### src/rtl/quiz_round_ctrl_pkg.sv
// quiz_round_ctrl_pkg: state codes, player constants and arbitration helpers for the quiz responder
package quiz_round_ctrl_pkg;

    typedef enum logic [2:0] {
        ST_IDLE    = 3'd0,
        ST_ARMED   = 3'd1,
        ST_LOCKED  = 3'd2,
        ST_TIMEOUT = 3'd3,
        ST_FOUL    = 3'd4
    } state_e;

    localparam logic [1:0] PLAYER1      = 2'd0;
    localparam logic [7:0] DEF_ANS_TIME = 8'h30;

    function automatic logic [7:0] sanitize_time(input logic [7:0] t, input logic [7:0] def);
        return (t[7:4] > 4'd9 || t[3:0] > 4'd9 || t == 8'h00) ? def : t;
    endfunction

    // Scanning downwards lets the requester closest at-or-after ptr overwrite the others.
    function automatic logic [1:0] rr_pick(input logic [3:0] req, input logic [1:0] ptr);
        logic [1:0] w;
        w = ptr;
        for (int i = 3; i >= 0; i--)
            if (req[ptr + 2'(i)]) w = ptr + 2'(i);
        return w;
    endfunction

endpackage

### src/rtl/quiz_round_ctrl_bcd_down_timer.sv
// quiz_round_ctrl_bcd_down_timer: 1 Hz prescaler driving a 2-digit BCD countdown that stops at 00
module quiz_round_ctrl_bcd_down_timer #(
    parameter int TICK_DIV = 50_000_000
) (
    input  logic       clk_i,
    input  logic       rst_i,
    input  logic       clr_i,
    input  logic       load_i,
    input  logic [7:0] value_i,
    input  logic       run_i,
    output logic       zero_o,
    output logic [3:0] tens_o,
    output logic [3:0] units_o
);

    localparam int CW = (TICK_DIV > 1) ? $clog2(TICK_DIV) : 1;

    logic [CW-1:0] cnt_q, cnt_d;
    logic [3:0]    h_q, h_d, l_q, l_d;
    logic          tick;

    assign tick    = cnt_q == CW'(TICK_DIV - 1);
    assign zero_o  = {h_q, l_q} == 8'h00;
    assign tens_o  = h_q;
    assign units_o = l_q;

    always_comb begin
        cnt_d = cnt_q;
        h_d   = h_q;
        l_d   = l_q;
        if (clr_i) begin
            cnt_d = '0;
            h_d   = 4'd0;
            l_d   = 4'd0;
        end else if (load_i) begin
            cnt_d = '0;
            h_d   = value_i[7:4];
            l_d   = value_i[3:0];
        end else if (run_i && !zero_o) begin
            cnt_d = tick ? '0 : cnt_q + 1'b1;
            l_d   = tick ? ((l_q == 4'd0) ? 4'd9 : l_q - 4'd1) : l_q;
            h_d   = (tick && l_q == 4'd0) ? h_q - 4'd1 : h_q;
        end
    end

    always_ff @(posedge clk_i or posedge rst_i) begin
        if (rst_i) begin
            cnt_q <= '0;
            h_q   <= 4'd0;
            l_q   <= 4'd0;
        end else begin
            cnt_q <= cnt_d;
            h_q   <= h_d;
            l_q   <= l_d;
        end
    end

endmodule

### src/rtl/quiz_round_ctrl.sv
// quiz_round_ctrl: 4-player quiz round sequencer with round-robin first-press arbiter,
// foul detection, BCD answer countdown and retriggerable buzzer pulse
module quiz_round_ctrl
    import quiz_round_ctrl_pkg::*;
#(
    parameter int         TICK_DIV    = 50_000_000,
    parameter logic [7:0] DEF_TIME    = DEF_ANS_TIME,
    parameter int         BUZZ_CYCLES = 25_000_000
) (
    input  logic       CLK,
    input  logic       RST,
    input  logic [3:0] Key_In,
    input  logic       Host_Arm,
    input  logic       Host_Clear,
    input  logic [7:0] Ans_Time,
    output logic [3:0] LED_Out,
    output logic [3:0] Player_Number,
    output logic [3:0] TimerH,
    output logic [3:0] TimerL,
    output logic       Timer_Run,
    output logic       Block_Sel,
    output logic       Buzzer_Enable,
    output logic       Time_Over,
    output logic       Foul,
    output logic [2:0] State
);

    localparam int BW = (BUZZ_CYCLES > 1) ? $clog2(BUZZ_CYCLES) : 1;

    state_e        state_q, state_d;
    logic [3:0]    key_q, kedge_q;
    logic          arm_q, arm_e_q, clr_q, clr_e_q;
    logic [1:0]    win_q, win_d, ptr_q, ptr_d;
    logic          bon_q, bon_d;
    logic [BW-1:0] bcnt_q, bcnt_d;
    logic          load, buzz_trig, tzero, held, buzz_last;

    quiz_round_ctrl_bcd_down_timer #(.TICK_DIV(TICK_DIV)) u_timer (
        .clk_i   (CLK),
        .rst_i   (RST),
        .clr_i   (clr_e_q),
        .load_i  (load),
        .value_i (sanitize_time(Ans_Time, DEF_TIME)),
        .run_i   (state_q == ST_LOCKED),
        .zero_o  (tzero),
        .tens_o  (TimerH),
        .units_o (TimerL)
    );

    // Host_Clear outranks every other event, including a same-cycle key edge or tick.
    always_comb begin
        state_d   = state_q;
        win_d     = win_q;
        ptr_d     = ptr_q;
        load      = 1'b0;
        buzz_trig = 1'b0;
        if (clr_e_q) begin
            state_d = ST_IDLE;
        end else begin
            case (state_q)
                ST_IDLE: begin
                    if (|kedge_q) begin
                        state_d   = ST_FOUL;
                        win_d     = rr_pick(kedge_q, PLAYER1);
                        buzz_trig = 1'b1;
                    end else if (arm_e_q) begin
                        state_d = ST_ARMED;
                        load    = 1'b1;
                    end
                end
                ST_ARMED: begin
                    if (|kedge_q) begin
                        state_d   = ST_LOCKED;
                        win_d     = rr_pick(kedge_q, ptr_q);
                        ptr_d     = win_d + 2'd1;
                        buzz_trig = 1'b1;
                    end
                end
                ST_LOCKED: begin
                    if (tzero) begin
                        state_d   = ST_TIMEOUT;
                        buzz_trig = 1'b1;
                    end
                end
                default: ;
            endcase
        end
    end

    // A retrigger restarts the count while the enable stays high, so no gap appears.
    assign buzz_last = bcnt_q == BW'(BUZZ_CYCLES - 1);
    assign bon_d     = !clr_e_q && (buzz_trig || (bon_q && !buzz_last));
    assign bcnt_d    = (clr_e_q || buzz_trig || !bon_q || buzz_last) ? '0 : bcnt_q + 1'b1;

    always_ff @(posedge CLK or posedge RST) begin
        if (RST) begin
            state_q <= ST_IDLE;
            key_q   <= 4'd0;
            kedge_q <= 4'd0;
            arm_q   <= 1'b0;
            arm_e_q <= 1'b0;
            clr_q   <= 1'b0;
            clr_e_q <= 1'b0;
            win_q   <= 2'd0;
            ptr_q   <= PLAYER1;
            bon_q   <= 1'b0;
            bcnt_q  <= '0;
        end else begin
            state_q <= state_d;
            key_q   <= Key_In;
            kedge_q <= Key_In & ~key_q;
            arm_q   <= Host_Arm;
            arm_e_q <= Host_Arm & ~arm_q;
            clr_q   <= Host_Clear;
            clr_e_q <= Host_Clear & ~clr_q;
            win_q   <= win_d;
            ptr_q   <= ptr_d;
            bon_q   <= bon_d;
            bcnt_q  <= bcnt_d;
        end
    end

    assign held          = state_q inside {ST_LOCKED, ST_TIMEOUT, ST_FOUL};
    assign LED_Out       = held ? (4'b0001 << win_q) : 4'd0;
    assign Player_Number = held ? {2'b00, win_q} + 4'd1 : 4'd0;
    assign Timer_Run     = state_q == ST_LOCKED;
    assign Block_Sel     = state_q inside {ST_LOCKED, ST_TIMEOUT};
    assign Time_Over     = state_q == ST_TIMEOUT;
    assign Foul          = state_q == ST_FOUL;
    assign Buzzer_Enable = bon_q;
    assign State         = state_q;

endmodule

### config.mk
export PLATFORM = ihp-sg13g2
export DESIGN_NAME = quiz_round_ctrl
export DESIGN_NICKNAME = d
export VERILOG_FILES = /design/src/rtl/quiz_round_ctrl_pkg.sv /design/src/rtl/quiz_round_ctrl_bcd_down_timer.sv /design/src/rtl/quiz_round_ctrl.sv
export SDC_FILE = /design/constraint.sdc
export NUM_CORES = 1
export LEC_CHECK = 0
export ABC_CLOCK_PERIOD_IN_PS = 4550
export BUFFER_PORTS_ARGS = -buffer_cell sg13g2_buf_2
export CAP_MARGIN = 0
export CELL_PAD_IN_SITES_DETAIL_PLACEMENT = 0
export CELL_PAD_IN_SITES_GLOBAL_PLACEMENT = 2
export CORE_MARGIN = 24
export CORE_UTILIZATION = 30
export DETAILED_ROUTE_END_ITERATION = 8
export HOLD_SLACK_MARGIN = 0.03
export PLACE_DENSITY_LB_ADDON = 0.25
export SLEW_MARGIN = 20
export SYNTH_ARGS = -nofsm -noshare
export SYNTH_HDL_FRONTEND = slang
export SYNTH_SLANG_ARGS = --single-unit
### constraint.sdc
create_clock -name CLK -period 4.55 [get_ports CLK]
set_input_delay 0.91 -clock CLK [delete_from_list [all_inputs] [get_ports CLK]]
set_output_delay 0.91 -clock CLK [all_outputs]
set_load 0.05 [all_outputs]
Yosys cells after proc, flatten, opt, wreduce, memory -nomap -nowiden
Index checks and enable logic that the tools add are counted.
{"block": "totals", "register_bits": 79}
{"block": "classes", "n_reduce_logical": 32, "add_sub_neg": 9, "magnitude_cmp": 6, "eq_ne": 11, "n_bitwise": 7, "shift": 1, "muxes": 53}
{"op": "26-bit 2-to-1 mux", "count": 4}
{"op": "4-bit 2-to-1 mux", "count": 10}
{"op": "26-bit by 1-bit adder with 26-bit output, second input constant", "count": 1}
{"op": "26-bit == test, second input constant", "count": 1}
{"op": "2-bit 2-to-1 mux", "count": 13}
{"op": "25-bit by 1-bit adder with 25-bit output, second input constant", "count": 1}
{"op": "25-bit == test, second input constant", "count": 1}
{"op": "25-bit 2-to-1 mux", "count": 1}
{"op": "3-bit 2-to-1 mux", "count": 6}
{"op": "8-bit logical NOT", "count": 2}
{"op": "2-bit by 3-bit less-than comparator with 1-bit output, second input constant", "count": 4}
{"op": "3-bit nonzero test", "count": 4}
{"op": "1-bit 2-to-1 mux", "count": 11}
{"op": "3-bit one-hot mux with 3 select lines", "count": 1}
{"op": "1-bit binary-select mux with 2-bit select", "count": 4}
{"op": "4-bit greater-than comparator, second input constant", "count": 2}
{"op": "8-bit 2-to-1 mux", "count": 1}
{"op": "4-bit AND reduction", "count": 2}
{"op": "4-bit by 1-bit subtractor with 4-bit output, second input constant", "count": 2}
{"op": "3-bit by 2-bit == test with 1-bit output, second input constant", "count": 2}
{"op": "1-bit logical OR", "count": 6}
{"op": "3-bit != test, second input constant", "count": 2}
{"op": "2-bit by 1-bit adder with 2-bit output, second input constant", "count": 2}
{"op": "2-bit adder, second input constant", "count": 2}
{"op": "other kinds (22)", "count": 34}

Logic depth before layout (Yosys ltp)
{"block": "depth", "word_depth": 12, "depth_mapped": 10, "ltp_nobuf": 7}

Cells and area by module
From an unflattened synthesis, not the netlist that was laid out.
{"block": "hier_totals", "cells_unflattened": 488, "hier_area_um2": 7977.9}
{"mod": "quiz_round_ctrl", "n_inst": 1, "cells_each": 246, "area_per_inst_um2": 4213.0}
{"mod": "quiz_round_ctrl_bcd_down_timer", "n_inst": 1, "cells_each": 242, "area_per_inst_um2": 3764.8}

Least setup slack after synthesis
OpenSTA, ideal clock, no wires.
{"block": "synth_path", "kind": "register to output", "from": "reg state_q[0], in the netlist State[0]", "to": "out LED_Out[0]", "t_arrival_ns": 1.454, "path_stages_with_launch": 6, "path_slack_ns": 2.186, "path_buffers": 1, "cell_sequence": "dfrbpq_1 buf_1 nor2_1 nand2_1 a21oi_1 nor2b_1"}
{"block": "synth_via", "elab_chain_len": 3, "word_cells_on_any_way": 5}
{"element": "start: declaration", "line_no": "quiz_round_ctrl.sv:30", "rtl": "state_e state_q, state_d;"}
{"element": "start signal: assignment", "line_no": "quiz_round_ctrl.sv:109", "rtl": "state_q <= state_d;"}
{"element": "3-bit by 2-bit == test with 1-bit output / 3-bit == test (equally long branches)", "line_no": "quiz_round_ctrl.sv:123", "rtl": "assign held = state_q inside {ST_LOCKED, ST_TIMEOUT, ST_FOUL};"}
{"element": "3-bit nonzero test *", "line_no": "quiz_round_ctrl.sv:123"}
{"element": "4-bit 2-to-1 mux *", "line_no": "quiz_round_ctrl.sv:124", "rtl": "assign LED_Out = held ? (4'b0001 << win_q) : 4'd0;"}
{"element": "end: declaration", "line_no": "quiz_round_ctrl.sv:16", "rtl": "output logic [3:0] LED_Out,"}
Every way passes the cells marked *; elsewhere a longest branch is shown, timed or not.

Worst setup path after layout
{"block": "layout_path", "from": "reg state_q[1], in the netlist State[1]", "to": "out Timer_Run"}
{"block": "layout_via", "elab_chain_len": 1}
{"element": "3-bit by 2-bit == test with 1-bit output", "line_no": "quiz_round_ctrl.sv:126", "rtl": "assign Timer_Run = state_q == ST_LOCKED;"}
{"element": "end: declaration", "line_no": "quiz_round_ctrl.sv:20", "rtl": "output logic Timer_Run,"}
Every way passes these cells.

==> flow_summary.json <==
{
  "drc": 0,
  "rows": 42,
  "gp_congestion": 0.504,
  "drt-total-wl_um": 16100,
  "io_buffer_count": 38,
  "fillers": 1690,
  "drv_slew": 0,
  "violations": "fanout limit",
  "cts.sink_count": 79,
  "timing.fmax_mhz": 445,
  "dp_slack_ns": 2.55,
  "tap_cells": 0,
  "grt_max_degree": 17,
  "ys_seq_area_frac": 0.474,
  "first_global_vias": 3886,
  "drt-metal2-wl_um": 7860,
  "drt_first_pass_iters": 4,
  "path_max_fanout": 8,
  "postLayoutSetupSlackWorst_ns": 2.30,
  "rsz0062_at_grt": "no",
  "routedWlPerCell_um": 29.5,
  "setup_viol": 0,
  "grt_usage": 0.0486,
  "maxCapViolCount": 0,
  "holdPathStages": 1,
  "avgSynthCellArea_um2": 16.3,
  "synth_xor_area_frac": 0.0587,
  "crit_required_ns": 3.64,
  "muxShareOfSynthArea": 0.0133,
  "cts_tree": "done",
  "die-height_um": 213,
  "ctsHoldBuffers": 0,
  "hold_class": "reg2reg",
  "ys_seq_elements": 79,
  "synth_top_flop_cell": "dfrbpq_1",
  "synth_comb_area_leader": "simple AND/OR/NAND/NOR gates",
  "routed-wl-metal3_um": 8040,
  "worstRegToRegCells": 10,
  "worstSetupPathType": "reg2out",
  "hold_viol": 0,
  "die_w_um": 213,
  "via_per_inst": 6.66,
  "layout-drive-gt1-share": 0.119,
  "worst_pin_slew_ns": 0.496,
  "antenna_found_initial": 0,
  "finClkSkew_ns": 0.00310,
  "syn-num-nets": 516,
  "layoutNonFillerInstCount": 546,
  "min_period_over_period": 0.494,
  "area_growth_pct": 10.7,
  "via_count": 3637,
  "ctsHtreeMaxLevel": 4,
  "synth-compound-area-share": 0.0825,
  "cp-start-kind": "flip-flop",
  "drt_iter0_markers": 136,
  "power_density_nw_per_um2": 224,
  "synth_warnings": 1,
  "ir_drop_uv": 6740,
  "clock_path_buffers": 2,
  "synth-simple-area-share": 0.303,
  "core-area_um2": 26100,
  "whs_ns": 0.226,
  "drv_fanout": 1,
  "root_buffer": "buf_8",
  "post-cts-setup-buffer-count": 0,
  "run_status": "complete, but fails checks",
  "synth_area_um2": 8160,
  "metal4WireLength_um": 204,
  "cts_resized": 0,
  "start_util": 0.312,
  "overflow": 0,
  "cts_buffers": 17,
  "place_inst": 528,
  "path_clk_slew_ns": 0.03,
  "end_kind": "primary output",
  "dieArea_um2": 45300,
  "drtAntennaViolNets": 0,
  "dp_hpwl_um": 12500,
  "p_leak_nw": 1110,
  "clkLatencyLatePin_ns": 0.29,
  "antenna_cells": 0,
  "fin_setup_tns_ns": 0,
  "fin_nets": 563,
  "syn_inst": 500,
  "grt_pass1_wl_um": 25400,
  "ios": 40,
  "cp.arrival_ns": 1.34,
  "ys_types": 37,
  "max_slew_margin": 0.802,
  "min_period_ns": 2.25
}
worst paths after layout:
path / from / slack (ns) / end
min in group asynchronous: RST / 0.92 / u_timer.units_o[2]
hold / removal: clr_q / 0.23 / clr_e_q
setup / recovery: State[1] / 2.30 / Timer_Run
setup reg to reg: State[0] / 2.61 / bcnt_q[1]
hold reg to reg: clr_q / 0.23 / clr_e_q
max in group asynchronous: RST / 2.87 / State[2]
cell usage in the layout, fill, tap and decap left out, types with 19 or more instances in the layout:
| cell | synthesis | final |
|---|---|---|
| buf_2 | 11 | 38 |
| nand3_1 | 28 | 28 |
| buf_1 | 18 | 28 |
| nor2_1 | 53 | 53 |
| xor2_1 | 19 | 19 |
| o21ai_1 | 31 | 31 |
| inv_1 | 20 | 21 |
| nand4_1 | 29 | 29 |
| dfrbpq_1 | 79 | 79 |
| nand2_1 | 36 | 36 |
routing by layer:
layer   up-vias  track usage  share of wire
Metal5        -            0              0
Metal4        0            0          0.013
Metal3       33       0.0868           0.50
Metal2     1694        0.110           0.49
Metal1     1910            -              -
cell usage after synthesis (2+ instances only):
cell type	n	area, um2
or4_1	10	145
buf_2	11	99.8
nor2_1	53	385
a21oi_1	18	163
inv_1	20	109
nand2b_1	7	63.5
buf_4	6	87.1
and4_1	11	160
o21ai_1	31	281
nand2_2	2	21.8
nor3_1	16	145
or2_1	4	36.3
a221oi_1	7	102
xor2_1	19	276
buf_1	18	131
nand4_1	29	316
mux2_1	6	109
nand3b_1	4	50.8
nor4_2	4	87.1
buf_16	2	90.7
and2_1	10	90.7
nand2_1	36	261
a22oi_1	7	75.9
xnor2_1	14	203
or3_1	10	127
and3_1	6	76.2
nor4_1	10	109
dfrbpq_1	79	3870
nor2b_1	12	109
nand3_1	28	254
a21o_1	4	50.8
where the power goes:
part	internal, mW	switching, mW	total [mW]
logic	0.0778	0.166	0.243
registers	0.991	0.0321	1.02
clock network	0.526	0.226	0.753
total	1.59	0.424	2.02
registers in the layout, summed over array words and instances (netlist names):
name and flops:
Buzzer_Enable 1, State 3, arm_e_q 1, arm_q 1, bcnt_q 25, clr_e_q 1, clr_q 1, kedge_q 4
key_q 4, ptr_q 2, u_timer.cnt_q 26, u_timer.tens_o 4, u_timer.units_o 4, win_q 2
metrics by stage:
stage,area [um2],utilization,power [mW]
after floorplan,8160,-,1.21
after global placement,8280,0.317,1.28
after detailed placement,8280,0.317,1.28
after CTS,9030,0.346,2.04
after global routing,9030,0.346,2.09
final,9030,0.346,2.02
cells by family (layout without fill, tap and decap cells):
kind of cell	count (synthesis)	after routing
other	1	1
AND/OR/NAND/NOR	255	255
multiplexers	6	6
buffers and inverters	59	105
XOR/XNOR	33	33
AO/OA/AOI/OAI	67	67
flip-flops	79	79
final cells by class:
class                      count  area (um2)  area share
sequential                    79        3870       0.428
multi-input combinational    361        3740       0.414
clock buffer                  17         749      0.0830
timing repair buffer          66         548      0.0607
inverter                      21         116      0.0129
tie                            1        7.26    0.000804
clock inverter                 1        5.44    0.000603
critical path, cell delays in order, from the launching register on:
cell and delay, ns:
dfrbpq_1 0.26, nand2b_1 0.16, inv_1 0.09, nand2_2 0.13, inv_2 0.08, buf_1 0.15
buf_2 0.18
Power figures use the tool's default switching activity.
